==> src/rtl/ringbuf_tx_arbiter_pkg.sv <==
// ringbuf_tx_arbiter_pkg
// Shared definitions for the ring-buffer transmit arbiter: the arbiter state
// encoding and the counter-width helpers derived from the frame length.
// No ports.

package ringbuf_tx_arbiter_pkg;

    typedef enum logic [1:0] {
        StIdle = 2'd0,
        StArb  = 2'd1,
        StSend = 2'd2,
        StGap  = 2'd3
    } arb_state_e;

    // Gap counter width; covers GAP_BITS up to 15.
    localparam int unsigned GapCntW = 4;

    // Bit counter must hold the terminal value FRAME_BITS itself.
    function automatic int unsigned bit_cnt_width(input int unsigned frame_bits);
        return $clog2(frame_bits + 1);
    endfunction

endpackage

==> src/rtl/ringbuf_rr_pick.sv <==
// ringbuf_rr_pick
// Combinational masked round-robin picker: grants the lowest-indexed request
// at or above the pointer, wrapping to the lowest-indexed request overall.
// Ports:
//   req_i  - request vector
//   ptr_i  - round-robin start index
//   gnt_o  - one-hot grant (all zero when req_i is zero)

module ringbuf_rr_pick #(
    parameter int unsigned NReq = 4,
    parameter int unsigned PtrW = 2
) (
    input  logic [NReq-1:0] req_i,
    input  logic [PtrW-1:0] ptr_i,
    output logic [NReq-1:0] gnt_o
);

    logic [NReq-1:0] masked;
    logic [NReq-1:0] src;
    logic            found;

    always_comb begin
        masked = '0;
        for (int i = 0; i < NReq; i++) begin
            masked[i] = req_i[i] && (PtrW'(i) >= ptr_i);
        end
        // Nothing at or above the pointer: wrap around to the full vector.
        src   = (|masked) ? masked : req_i;
        gnt_o = '0;
        found = 1'b0;
        for (int i = 0; i < NReq; i++) begin
            if (src[i] && !found) begin
                gnt_o[i] = 1'b1;
                found    = 1'b1;
            end
        end
    end

endmodule

==> src/rtl/ringbuf_tx_arbiter.sv <==
// ringbuf_tx_arbiter
// Shares the ring buffer's serial transmit input among N_REQ requesters. One
// whole frame of FRAME_BITS bits is granted at a time, round-robin, paced by
// rising edges of txc, followed by GAP_BITS idle txc periods.
// Optional: define RINGBUF_TX_ARB_PRIORITY_EN to give requester 0 absolute
// priority at arbitration; the others stay round-robin among themselves.
// Ports:
//   clock      - system clock (same as ringbuf)
//   reset      - asynchronous active-low reset
//   req        - per-requester frame request, sampled only in arbitration
//   txd_in     - per-requester current serial bit
//   txc        - transmit bit strobe from ringbuf
//   gnt        - one-hot grant, held for the whole frame
//   bit_ack    - one-clock pulse: bit consumed, present the next one
//   txda       - serial data to ringbuf
//   busy       - frame or gap in progress
//   frame_done - one-clock pulse after the last bit of a frame

module ringbuf_tx_arbiter
    import ringbuf_tx_arbiter_pkg::*;
#(
    parameter int unsigned N_REQ      = 4,
    parameter int unsigned FRAME_BITS = 16,
    parameter int unsigned GAP_BITS   = 2,
    parameter logic        IDLE_LEVEL = 1'b0
) (
    input  logic             clock,
    input  logic             reset,
    input  logic [N_REQ-1:0] req,
    input  logic [N_REQ-1:0] txd_in,
    input  logic             txc,
    output logic [N_REQ-1:0] gnt,
    output logic [N_REQ-1:0] bit_ack,
    output logic             txda,
    output logic             busy,
    output logic             frame_done
);

    localparam int unsigned BitCntW = bit_cnt_width(FRAME_BITS);
    localparam int unsigned PtrW    = $clog2(N_REQ);

    arb_state_e           state_q, state_d;
    logic                 txc_q;
    logic [N_REQ-1:0]     gnt_q, gnt_d;
    logic [N_REQ-1:0]     bit_ack_q, bit_ack_d;
    logic                 txda_q, txda_d;
    logic                 frame_done_q, frame_done_d;
    logic [PtrW-1:0]      rr_q, rr_d;
    logic [BitCntW-1:0]   bit_cnt_q, bit_cnt_d;
    logic [GapCntW-1:0]   gap_cnt_q, gap_cnt_d;

    logic                 txc_rise;
    logic [N_REQ-1:0]     pick_req;
    logic [N_REQ-1:0]     pick_gnt;
    logic [N_REQ-1:0]     arb_gnt;
    logic [PtrW-1:0]      gnt_idx;
    logic [PtrW-1:0]      rr_next;

    assign txc_rise = txc & ~txc_q;

`ifdef RINGBUF_TX_ARB_PRIORITY_EN
    // Requester 0 is served outside the rotation, so hide it from the picker.
    assign pick_req = {req[N_REQ-1:1], 1'b0};
`else
    assign pick_req = req;
`endif

    ringbuf_rr_pick #(
        .NReq (N_REQ),
        .PtrW (PtrW)
    ) u_rr_pick (
        .req_i (pick_req),
        .ptr_i (rr_q),
        .gnt_o (pick_gnt)
    );

    always_comb begin
        arb_gnt = pick_gnt;
`ifdef RINGBUF_TX_ARB_PRIORITY_EN
        if (req[0]) begin
            arb_gnt = {{(N_REQ-1){1'b0}}, 1'b1};
        end
`endif
    end

    always_comb begin
        gnt_idx = '0;
        for (int i = 0; i < N_REQ; i++) begin
            if (gnt_q[i]) begin
                gnt_idx = PtrW'(i);
            end
        end
        rr_next = (gnt_idx == PtrW'(N_REQ - 1)) ? '0 : gnt_idx + PtrW'(1);
`ifdef RINGBUF_TX_ARB_PRIORITY_EN
        // A priority grant to requester 0 leaves the rotation where it was.
        if (gnt_q[0]) begin
            rr_next = rr_q;
        end
`endif
    end

    always_comb begin
        state_d      = state_q;
        gnt_d        = gnt_q;
        bit_ack_d    = '0;
        txda_d       = txda_q;
        frame_done_d = 1'b0;
        rr_d         = rr_q;
        bit_cnt_d    = bit_cnt_q;
        gap_cnt_d    = gap_cnt_q;

        unique case (state_q)
            StIdle: begin
                if (|req) begin
                    state_d = StArb;
                end
            end
            StArb: begin
                if (!(|req)) begin
                    state_d = StIdle;
                end else begin
                    gnt_d     = arb_gnt;
                    bit_cnt_d = '0;
                    state_d   = StSend;
                end
            end
            StSend: begin
                if (txc_rise) begin
                    if (bit_cnt_q == BitCntW'(FRAME_BITS)) begin
                        txda_d       = IDLE_LEVEL;
                        frame_done_d = 1'b1;
                        gnt_d        = '0;
                        rr_d         = rr_next;
                        gap_cnt_d    = '0;
                        state_d      = (GAP_BITS == 0) ? StIdle : StGap;
                    end else begin
                        txda_d    = txd_in[gnt_idx];
                        bit_ack_d = gnt_q;
                        bit_cnt_d = bit_cnt_q + BitCntW'(1);
                    end
                end
            end
            StGap: begin
                if (txc_rise) begin
                    if (gap_cnt_q == GapCntW'(GAP_BITS - 1)) begin
                        gap_cnt_d = '0;
                        state_d   = StIdle;
                    end else begin
                        gap_cnt_d = gap_cnt_q + GapCntW'(1);
                    end
                end
            end
            default: begin
                state_d = StIdle;
            end
        endcase
    end

    always_ff @(posedge clock or negedge reset) begin
        if (!reset) begin
            state_q      <= StIdle;
            txc_q        <= 1'b0;
            gnt_q        <= '0;
            bit_ack_q    <= '0;
            txda_q       <= IDLE_LEVEL;
            frame_done_q <= 1'b0;
            rr_q         <= '0;
            bit_cnt_q    <= '0;
            gap_cnt_q    <= '0;
        end else begin
            state_q      <= state_d;
            txc_q        <= txc;
            gnt_q        <= gnt_d;
            bit_ack_q    <= bit_ack_d;
            txda_q       <= txda_d;
            frame_done_q <= frame_done_d;
            rr_q         <= rr_d;
            bit_cnt_q    <= bit_cnt_d;
            gap_cnt_q    <= gap_cnt_d;
        end
    end

    assign gnt        = gnt_q;
    assign bit_ack    = bit_ack_q;
    assign txda       = txda_q;
    assign frame_done = frame_done_q;
    assign busy       = (state_q == StSend) || (state_q == StGap);

endmodule
==> config.mk <==
export PLATFORM = asap7
export DESIGN_NAME = ringbuf_tx_arbiter
export DESIGN_NICKNAME = d
export VERILOG_FILES = /design/src/rtl/ringbuf_tx_arbiter_pkg.sv /design/src/rtl/ringbuf_rr_pick.sv /design/src/rtl/ringbuf_tx_arbiter.sv
export SDC_FILE = /design/constraint.sdc
export NUM_CORES = 1
export LEC_CHECK = 0
export BUFFER_PORTS_ARGS = -buffer_cell BUFx2_ASAP7_75t_R
export CORE_UTILIZATION = 40
export CORNER = BC
export CTS_CLUSTER_SIZE = 20
export DETAILED_ROUTE_END_ITERATION = 7
export PLACE_DENSITY = 0.66
export SYNTH_ARGS = -nofsm -noshare
export SYNTH_HDL_FRONTEND = slang
export SYNTH_SLANG_ARGS = --single-unit
==> constraint.sdc <==
# times in ps, capacitances in fF
create_clock -name clock -period 155 [get_ports clock]
set_clock_uncertainty 5 [all_clocks]
set_input_delay 0 -clock clock [delete_from_list [all_inputs] [get_ports clock]]
set_output_delay 0 -clock clock [all_outputs]
set_load 2 [all_outputs]
==> run metrics, run 1 <==
status=finished, violations left; violated checks=setup timing; Final Max Tran Viols=0; DRT antenna net count=0; Avg Inst Size Synth=0.142 um2; kind of start point of the critical path=flip-flop; count of cell types in the netlist=33; uppermost routed layer=M5; maximum vdd ir drop=9120 uV; total number of yosys warnings=1; total via count in the routed design=1759; root buffer selected by CTS=BUFx2_ASAP7_75t_R; RSZ-0062 raised after global routing=yes; Skew-Pair Late Insertion Delay=approximately 36 ps; register-to-register setup slack=-11 ps; slowest cell on the critical path=DFFASRHQNx1_ASAP7_75t_R; Crit Path Class=flip-flop to flip-flop; CP Capture Type=flip-flop; final std cells w/o fill=299; count of TritonRoute iterations in the first routing pass=2; clock slew at the register clock pins of the worst setup and hold paths=~33 ps; count of final hold-check violations=0; Rows=26; worst min path class=input port to flip-flop; largest net degree at the start of global routing=25; post-synthesis instance area=approximately 21 um2; arrival time of the worst setup path=187 ps; Power Dens Cells=40400 mW/mm2; post-layout min period=166 ps; share of post-route cells with drive strength above 1=0.453; power consumption=1.23 mW; utilization of the core after routing=0.610; post-route clock period utilization=1.07; number of global-route vias before repair=1678; highest-count cells in the layout ignoring fill and taps=BUFx2_ASAP7_75t_R (41), BUFx3_ASAP7_75t_R (32), DFFASRHQNx1_ASAP7_75t_R (24), TIEHIx1_ASAP7_75t_R (24), INVx1_ASAP7_75t_R (22); total core area=50.0 um2; number of antenna cells inserted=0; Power Internal=roughly 730 uW; most frequent standard cell in the layout excluding fill and tap cells=BUFx2_ASAP7_75t_R; Die X-Extent=around 9.2 um; dpl hpwl=349 um; proportion of synthesized flip-flops having asynchronous set or reset=1.00; H-tree levels=1; fraction of the yosys area taken by sequential cells=0.439; Setup violations, final=22; critical path data required time=176 ps; fin nets=between 200 and 300; TritonCTS clock tree=done; Syn-to-layout area delta=47.0%; TritonCTS Buffers=3; height of the die=about 9.2 um; first-pass GRT wire length=764 um; part of the power in combinational logic=0.659; series of cell instances along the critical path=BUFx3 -> OR2x2 -> OR4x1 -> OR3x1 -> AOI21x1; Worst slew margin=0.751; fraction of power consumed by sequential logic=0.255; highest clock rate=6030 MHz; initial cell density of the core=0.415; total clock sinks=24; synthesized flop and latch total=24; die area=roughly 85 um2; leakage component of the power=16.8 nW; GRT Resource Usage Total=0.0671; final hold slack=1.46 ps; number of DRC markers after the initial detailed-route iteration=60; M3 layer wire length in the routed design=approximately 250 um; max-cap check violation count=0; Ports=22; switching fraction of total power=0.408; total routed wirelength=469 um; power spent charging and discharging nets=503 uW; crit-path max FO=3; via count normalized by instance count=5.88; maximum number of buffers from clock root to sink=2; Worst Max-Slew Pin Slew=79.7 ps; Top FF cell, synth=DFFASRHQNx1_ASAP7_75t_R; wire length on M2=166 um; slowest cell delay on critical path=53 ps; GP Congestion=0.505; Residual DRC=0; Post-Synthesis Cells=146; placed cell count=264; routed length on M4=35 um; final setup slack of the worst path=-10.9 ps; clock network power share=0.086; average detailed-routed wire length per instance=1.57 um; overall overflow remaining after global route=0; IO buf count=21
## worst max-delay path, delay by kind of cell, from the launching register on
kind | cells | cell delay (ps)
AO/OA/AOI/OAI | 1 | 8
buffers and inverters | 1 | 18
flip-flops | 1 | 53
AND/OR/NAND/NOR | 3 | 71
## layout make-up
class	instances	area, um2
Clock buffer	3	0.219
Clock inverter	1	0.0729
Fill cell	277	19.5
Inverter	25	1.21
Multi-Input combinational cell	91	10.3
Sequential cell	24	9.10
Tap cell	52	1.52
Tie cell	24	1.05
Timing Repair Buffer	79	7.00
## final timing paths
path	startpoint	endpoint	depth (start not counted)
setup / recovery	bit_cnt_q[0]	bit_cnt_q[3]	5
hold / removal	txd_in[3]	txda	4
setup reg to reg	bit_cnt_q[0]	bit_cnt_q[3]	5
hold reg to reg	txda	txda	2
max in group asynchronous	reset	bit_cnt_q[0]	5
min in group asynchronous	reset	gap_cnt_q[3]	5
## synth_stat cells, types with 4 or more instances
cell type | n | area share
AND3x1_ASAP7_75t_R | 10 | 0.042
AO21x1_ASAP7_75t_R | 9 | 0.038
AO32x1_ASAP7_75t_R | 6 | 0.034
AOI21x1_ASAP7_75t_R | 8 | 0.045
DFFASRHQNx1_ASAP7_75t_R | 24 | 0.44
INVx1_ASAP7_75t_R | 23 | 0.048
NAND2x1_ASAP7_75t_R | 6 | 0.025
NOR2x1_ASAP7_75t_R | 7 | 0.030
OR2x2_ASAP7_75t_R | 4 | 0.017
OR3x1_ASAP7_75t_R | 5 | 0.021
OR4x1_ASAP7_75t_R | 6 | 0.030
## cell families after synthesis
group | synth area share
simple gates | 0.209
compound gates | 0.253
buf+inv | 0.0892
flops | 0.439
xor+xnor | 0.00773
other cells | 0.00211
## metal layers
metal,track usage,vias to the layer above
M1,-,692
M2,0.145,958
M3,0.143,94
M4,0.0171,15
M5,0.0189,0
M6,0,0
M7,0,-
## power by group through the flow
stage	clock (mW)	sequential (mW)	combinational, mW
2_1_floorplan	0	0.318	0.461
3_3_place_gp	0	0.319	0.660
3_5_place_dp	0	0.320	0.671
4_1_cts	0.108	0.314	0.742
5_1_grt	0.112	0.317	0.841
6_report	0.106	0.314	0.812
## flip-flops by register name (all words and copies together) (netlist names)
| signal | cells |
|---|---|
| bit_ack | 4 |
| bit_cnt_q | 5 |
| frame_done | 1 |
| gap_cnt_q | 4 |
| gnt | 4 |
| rr_q | 2 |
| state_q | 2 |
| txc_q | 1 |
| txda | 1 |
## what timing repair did
action	4_1_cts	5_1_grt
hold buffers	16	1
resized for setup	12	4
pin swaps	6	22
setup buffers	6	8
cloned	1	0
endpoints found under the hold margin	31	1
endpoints found under the setup margin	21	22
## stage by stage
stage	TNS [ps]	setup slack [ps]	instance area (um2)
floorplan	-23.1	-4.66	21.8
global placement	-92.3	-8.37	26.9
finish	-102	-10.9	30.5
detailed placement	-111	-10.2	26.9
global route	-168	-14.1	30.5
CTS	-69.8	-8.45	29.6
Power figures use the tool's default switching activity.
==> run 2, diff against run 1 <==
--- a/config.mk
+++ b/config.mk
@@ -10,7 +10,7 @@
 export CORNER = BC
 export CTS_CLUSTER_SIZE = 20
 export DETAILED_ROUTE_END_ITERATION = 7
-export PLACE_DENSITY = 0.66
+export PLACE_DENSITY = 0.65
 export SYNTH_ARGS = -nofsm -noshare
 export SYNTH_HDL_FRONTEND = slang
 export SYNTH_SLANG_ARGS = --single-unit
==> run metrics, run 2 (same netlist as run 1, synthesis figures left out) <==
maximum number of buffers from clock root to sink=2; worst min path class=input port to asynchronous set/reset pin; Syn-to-layout area delta=47.0%; Power Dens Cells=40800 mW/mm2; part of the power in combinational logic=0.672; largest net degree at the start of global routing=25; final std cells w/o fill=298; average detailed-routed wire length per instance=roughly 1.5 um; fraction of power consumed by sequential logic=0.253; M3 layer wire length in the routed design=239 um; Worst slew margin=0.755; height of the die=9.20 um; first-pass GRT wire length=approximately 750 um; max-cap check violation count=0; post-route clock period utilization=1.08; Worst Max-Slew Pin Slew=78.5 ps; final hold slack=-0.498 ps; area of all placed cells without fillers=~31 um2; power spent charging and discharging nets=498 uW; CP Capture Type=flip-flop; Crit Path Class=flip-flop to flip-flop; most frequent standard cell in the layout excluding fill and tap cells=BUFx2_ASAP7_75t_R; violated checks=hold timing, setup timing; share of post-route cells with drive strength above 1=0.447; Largest Register=bit_cnt_q; GRT Resource Usage Total=0.0674; switching fraction of total power=0.400; Final Max Tran Viols=0; overall overflow remaining after global route=0; placed cell count=262; Rows=26; Final TNS setup=-163 ps; Residual DRC=0; RSZ-0062 raised after global routing=yes; number of global-route vias before repair=1697; routed length on M4=31 um; Power Internal=747 uW; count of final hold-check violations=4; highest-count cells in the layout ignoring fill and taps=BUFx2_ASAP7_75t_R (37), BUFx3_ASAP7_75t_R (35), DFFASRHQNx1_ASAP7_75t_R (24), TIEHIx1_ASAP7_75t_R (24), INVx1_ASAP7_75t_R (23); Largest register FFs=5; fin nets=259; count of TritonRoute iterations in the first routing pass=3; leakage component of the power=17.1 nW; root buffer selected by CTS=BUFx2_ASAP7_75t_R; die area=84.7 um2; via count normalized by instance count=roughly 5.8; total clock sinks=24; final setup slack of the worst path=-12.6 ps; arrival time of the worst setup path=approximately 190 ps; critical path data required time=173 ps; IO buf count=21; total via count in the routed design=around 1700; wire length on M2=roughly 160 um; post-layout min period=168 ps; GP Congestion=0.509; Setup crit start=state_q[1]; total core area=50.0 um2; maximum vdd ir drop=7860 uV; total routed wirelength=444 um; number of DRC markers after the initial detailed-route iteration=77; dpl hpwl=333 um; status=finished, violations left; H-tree levels=1; crit-path max FO=6; clock network power share=0.075; start of the worst register-to-register path=state_q[1]; power consumption=1.24 mW; Setup violations, final=22; clock slew at the register clock pins of the worst setup and hold paths=30 ps; Ports=22; number of antenna cells inserted=0; TritonCTS clock tree=done; Die X-Extent=9.20 um; TritonCTS Buffers=3; highest clock rate=5970 MHz; kind of start point of the critical path=flip-flop; placed cell area=26.6 um2; Skew-Pair Late Insertion Delay=approximately 36 ps; utilization of the core after routing=0.610; DRT antenna net count=0; initial cell density of the core=0.415
-- run 2: final timing paths --
| path | endpoint | slack, ps | depth (start not counted) |
|---|---|---|---|
| max | gnt[2] | -13 | 5 |
| min | state_q[1] | -0.5 | 4 |
| max reg2reg | gnt[2] | -13 | 5 |
| min reg2reg | gnt[0] | 43 | 2 |
| max in group asynchronous | txda | 125 | 4 |
| min in group clock | gnt[1] | 1 | 4 |
-- run 2: power groups by stage --
| stage | registers, mW | clock network (mW) | logic (mW) |
|---|---|---|---|
| 3_3_place_gp | 0.333 | 0 | 0.629 |
| 2_1_floorplan | 0.318 | 0 | 0.461 |
| 3_5_place_dp | 0.335 | 0 | 0.640 |
| 6_report | 0.315 | 0.0937 | 0.836 |
| 4_1_cts | 0.315 | 0.0956 | 0.787 |
| 5_1_grt | 0.319 | 0.101 | 0.868 |
-- run 2: critical path: stages, from the launching register on --
cell,delay (ps)
DFFASRHQNx1_ASAP7_75t_R,50
BUFx3_ASAP7_75t_R,20
INVx6_ASAP7_75t_R,6
AND4x2_ASAP7_75t_R,34
OA21x2_ASAP7_75t_R,21
AO32x1_ASAP7_75t_R,18
-- run 2: what timing repair did --
action                                  in CTS  in global routing
pin swaps                                   21                 13
gates cloned                                 0                  0
hold buffers                                14                  0
setup buffers                               17                  2
endpoints found under the hold margin       31                  0
gates resized for setup                     13                  9
endpoints found under the setup margin      22                 22
-- run 2: area by class of cell --
cell class / instances / area (um2)
fill: 265 / 19.5
inverter: 25 / 1.21
clock buffer: 3 / 0.219
tie: 24 / 1.05
tap: 52 / 1.52
multi-input combinational: 90 / 10.3
timing repair buffer: 80 / 7.12
sequential: 24 / 9.10
-- run 2: layer usage --
metal	GRT usage	part of all wire
M5	0.0184	0.032
M2	0.138	0.36
M4	0.0176	0.070
M3	0.150	0.54
M7	0	0
M6	0	0
-- run 2: stage by stage --
| stage | hold slack (ps) | setup WS, ps |
|---|---|---|
| 3_5_place_dp | -0.0216 | -14.1 |
| 4_1_cts | 0.165 | -11.0 |
| 5_1_grt | -0.175 | -15.6 |
| 6_report | -0.498 | -12.6 |
| 3_3_place_gp | -0.167 | -11.1 |
| 2_1_floorplan | -21.9 | -4.66 |
==> run 3, diff against run 2 <==
--- a/config.mk
+++ b/config.mk
@@ -10,7 +10,8 @@
 export CORNER = BC
 export CTS_CLUSTER_SIZE = 20
 export DETAILED_ROUTE_END_ITERATION = 7
-export PLACE_DENSITY = 0.65
+export GPL_TIMING_DRIVEN = 0
+export PLACE_DENSITY = 0.62
 export SYNTH_ARGS = -nofsm -noshare
 export SYNTH_HDL_FRONTEND = slang
 export SYNTH_SLANG_ARGS = --single-unit
==> run metrics, run 3 (same netlist as run 1, synthesis figures left out) <==
total clock sinks=24; TritonCTS clock tree=done; total core area=50.0 um2; Setup violations, final=21; via count normalized by instance count=between 5 and 6; critical path data required time=about 180 ps; final setup slack of the worst path=-11.3 ps; slowest cell on the critical path=DFFASRHQNx1_ASAP7_75t_R; Power Internal=between 600 and 700 uW; clock slew at the register clock pins of the worst setup and hold paths=30 ps; area used by multi-input combinational logic=10.1 um2; crit-path max FO=4; DRT antenna net count=0; share of post-route cells with drive strength above 1=0.404; H-tree levels=1; most used routing layer=M2; maximum number of buffers from clock root to sink=2; CP Capture Type=flip-flop; part of the power in combinational logic=0.620; worst reg2reg endpoint=gap_cnt_q[1]; initial cell density of the core=0.415; clock network power share=0.109; root buffer selected by CTS=BUFx2_ASAP7_75t_R; average detailed-routed wire length per instance=1.51 um; M2 demand-to-capacity share in global routing=0.139; number of DRC markers after the initial detailed-route iteration=43; Die X-Extent=9.20 um; Worst slew margin=0.755; total via count in the routed design=1654; first-pass GRT wire length=705 um; max-cap check violation count=0; arrival time of the worst setup path=roughly 190 ps; highest-count cells in the layout ignoring fill and taps=BUFx2_ASAP7_75t_R (41), DFFASRHQNx1_ASAP7_75t_R (24), TIEHIx1_ASAP7_75t_R (24); GRT Resource Usage Total=0.0630; height of the die=9.20 um; register-to-register setup slack=-11 ps; highest clock rate=between 6000 and 7000 MHz; number of global-route vias before repair=1595; leakage component of the power=15.2 nW; status=finished, violations left; kind of start point of the critical path=flip-flop; Worst Max-Slew Pin Slew=78.5 ps; crit path to=gap_cnt_q[1]; count of final hold-check violations=0; number of antenna cells inserted=0; most frequent standard cell in the layout excluding fill and tap cells=BUFx2_ASAP7_75t_R; switching fraction of total power=0.404; Crit Path Class=flip-flop to flip-flop; maximum vdd ir drop=7800 uV; critical path's most frequent cell=BUFx6f_ASAP7_75t_R; Setup crit start=state_q[0]; dpl hpwl=293 um; fraction of power consumed by sequential logic=0.271; Skew-Pair Late Insertion Delay=36 ps; largest net degree at the start of global routing=25; fin nets=242; placed cell count=242; Residual DRC=0; final std cells w/o fill=282; footprint of the flip-flops and latches=9.10 um2; TritonCTS Buffers=3; worst min path class=input port to asynchronous set/reset pin; start of the worst register-to-register path=state_q[0]; post-layout min period=166 ps; Ports=22; Largest register FFs=5; Power Dens Cells=40100 mW/mm2; total routed wirelength=425 um; R2R depth=6; power spent charging and discharging nets=467 uW; Rows=26; Final TNS setup=-125 ps; GP Congestion=0.495; violated checks=setup timing; fillcell total=about 270; wire length on M2=167 um; die area=84.7 um2; Final Max Tran Viols=0; overall overflow remaining after global route=0; RSZ-0062 raised after global routing=yes; Largest Register=bit_cnt_q; M3 Usage GRT=0.129; routed length on M4=about 31 um; count of TritonRoute iterations in the first routing pass=4; Syn-to-layout area delta=38.9%; final hold slack=0.199 ps; grt M4 use=0.0147; M3 layer wire length in the routed design=208 um; IO buf count=21; post-route clock period utilization=1.07; area of all placed cells without fillers=a little under 30 um2; slowest cell delay on critical path=between 40 and 50 ps; placed cell area=~25 um2; series of cell instances along the critical path=BUFx6f -> BUFx6f -> NOR2x1 -> OA31x2 -> AND3x1 -> AO32x1
-- run 3: how the worst min path moves through the flow --
stage                         start           end  slack (ps)
after floorplan               reset    bit_ack[0]         -22
after global placement          txc         txc_q        -0.3
after detailed placement        txc         txc_q        -0.2
after CTS                 txd_in[2]          txda         0.3
after global routing      txd_in[3]          txda           2
final                         reset  bit_cnt_q[4]         0.2
-- run 3: cell type report --
| cell class | instances | share of cell area |
|---|---|---|
| inverter | 25 | 0.0420 |
| sequential | 24 | 0.316 |
| tie | 24 | 0.0364 |
| multi-input combinational | 90 | 0.349 |
| clock buffer | 4 | 0.0137 |
| timing repair buffer | 57 | 0.161 |
| tap | 52 | 0.0526 |
| buffer | 6 | 0.0294 |
-- run 3: critical path, delay by kind of cell (launching register included) --
kind | cells | cell delay [ps]
AO/OA/AOI/OAI | 2 | 45
buffers and inverters | 2 | 31
flip-flops | 1 | 46
AND/OR/NAND/NOR | 2 | 28
-- run 3: routing by layer --
metal | part of all wire | vias to the layer above
M3 | 0.49 | 90
M6 | 0 | 0
M5 | 0.042 | 0
M1 | - | 656
M2 | 0.39 | 890
M4 | 0.073 | 18
M7 | 0 | -
-- run 3: power by group through the flow --
stage | clock network, mW | registers [mW] | logic [mW]
floorplan | 0 | 0.318 | 0.461
finish | 0.126 | 0.313 | 0.716
CTS | 0.129 | 0.314 | 0.693
global placement | 0 | 0.323 | 0.543
detailed placement | 0 | 0.324 | 0.548
global route | 0.134 | 0.318 | 0.744
-- run 3: metrics by stage --
stage	setup WS (ps)	util	power [mW]
finish	-11.3	0.576	1.16
detailed placement	-15.9	0.497	0.872
global route	-13.9	0.576	1.20
CTS	-10.6	0.567	1.14
floorplan	-4.66	-	0.779
global placement	-16.3	0.497	0.865
-- run 3: what timing repair did --
item / in CTS / in global routing
hold buffers: 14 / 1
cloned: 1 / 0
resized for setup: 11 / 0
setup endpoints to repair: 23 / 22
pin swaps: 14 / 6
endpoints found under the hold margin: 32 / 1
setup buffers: 16 / 4
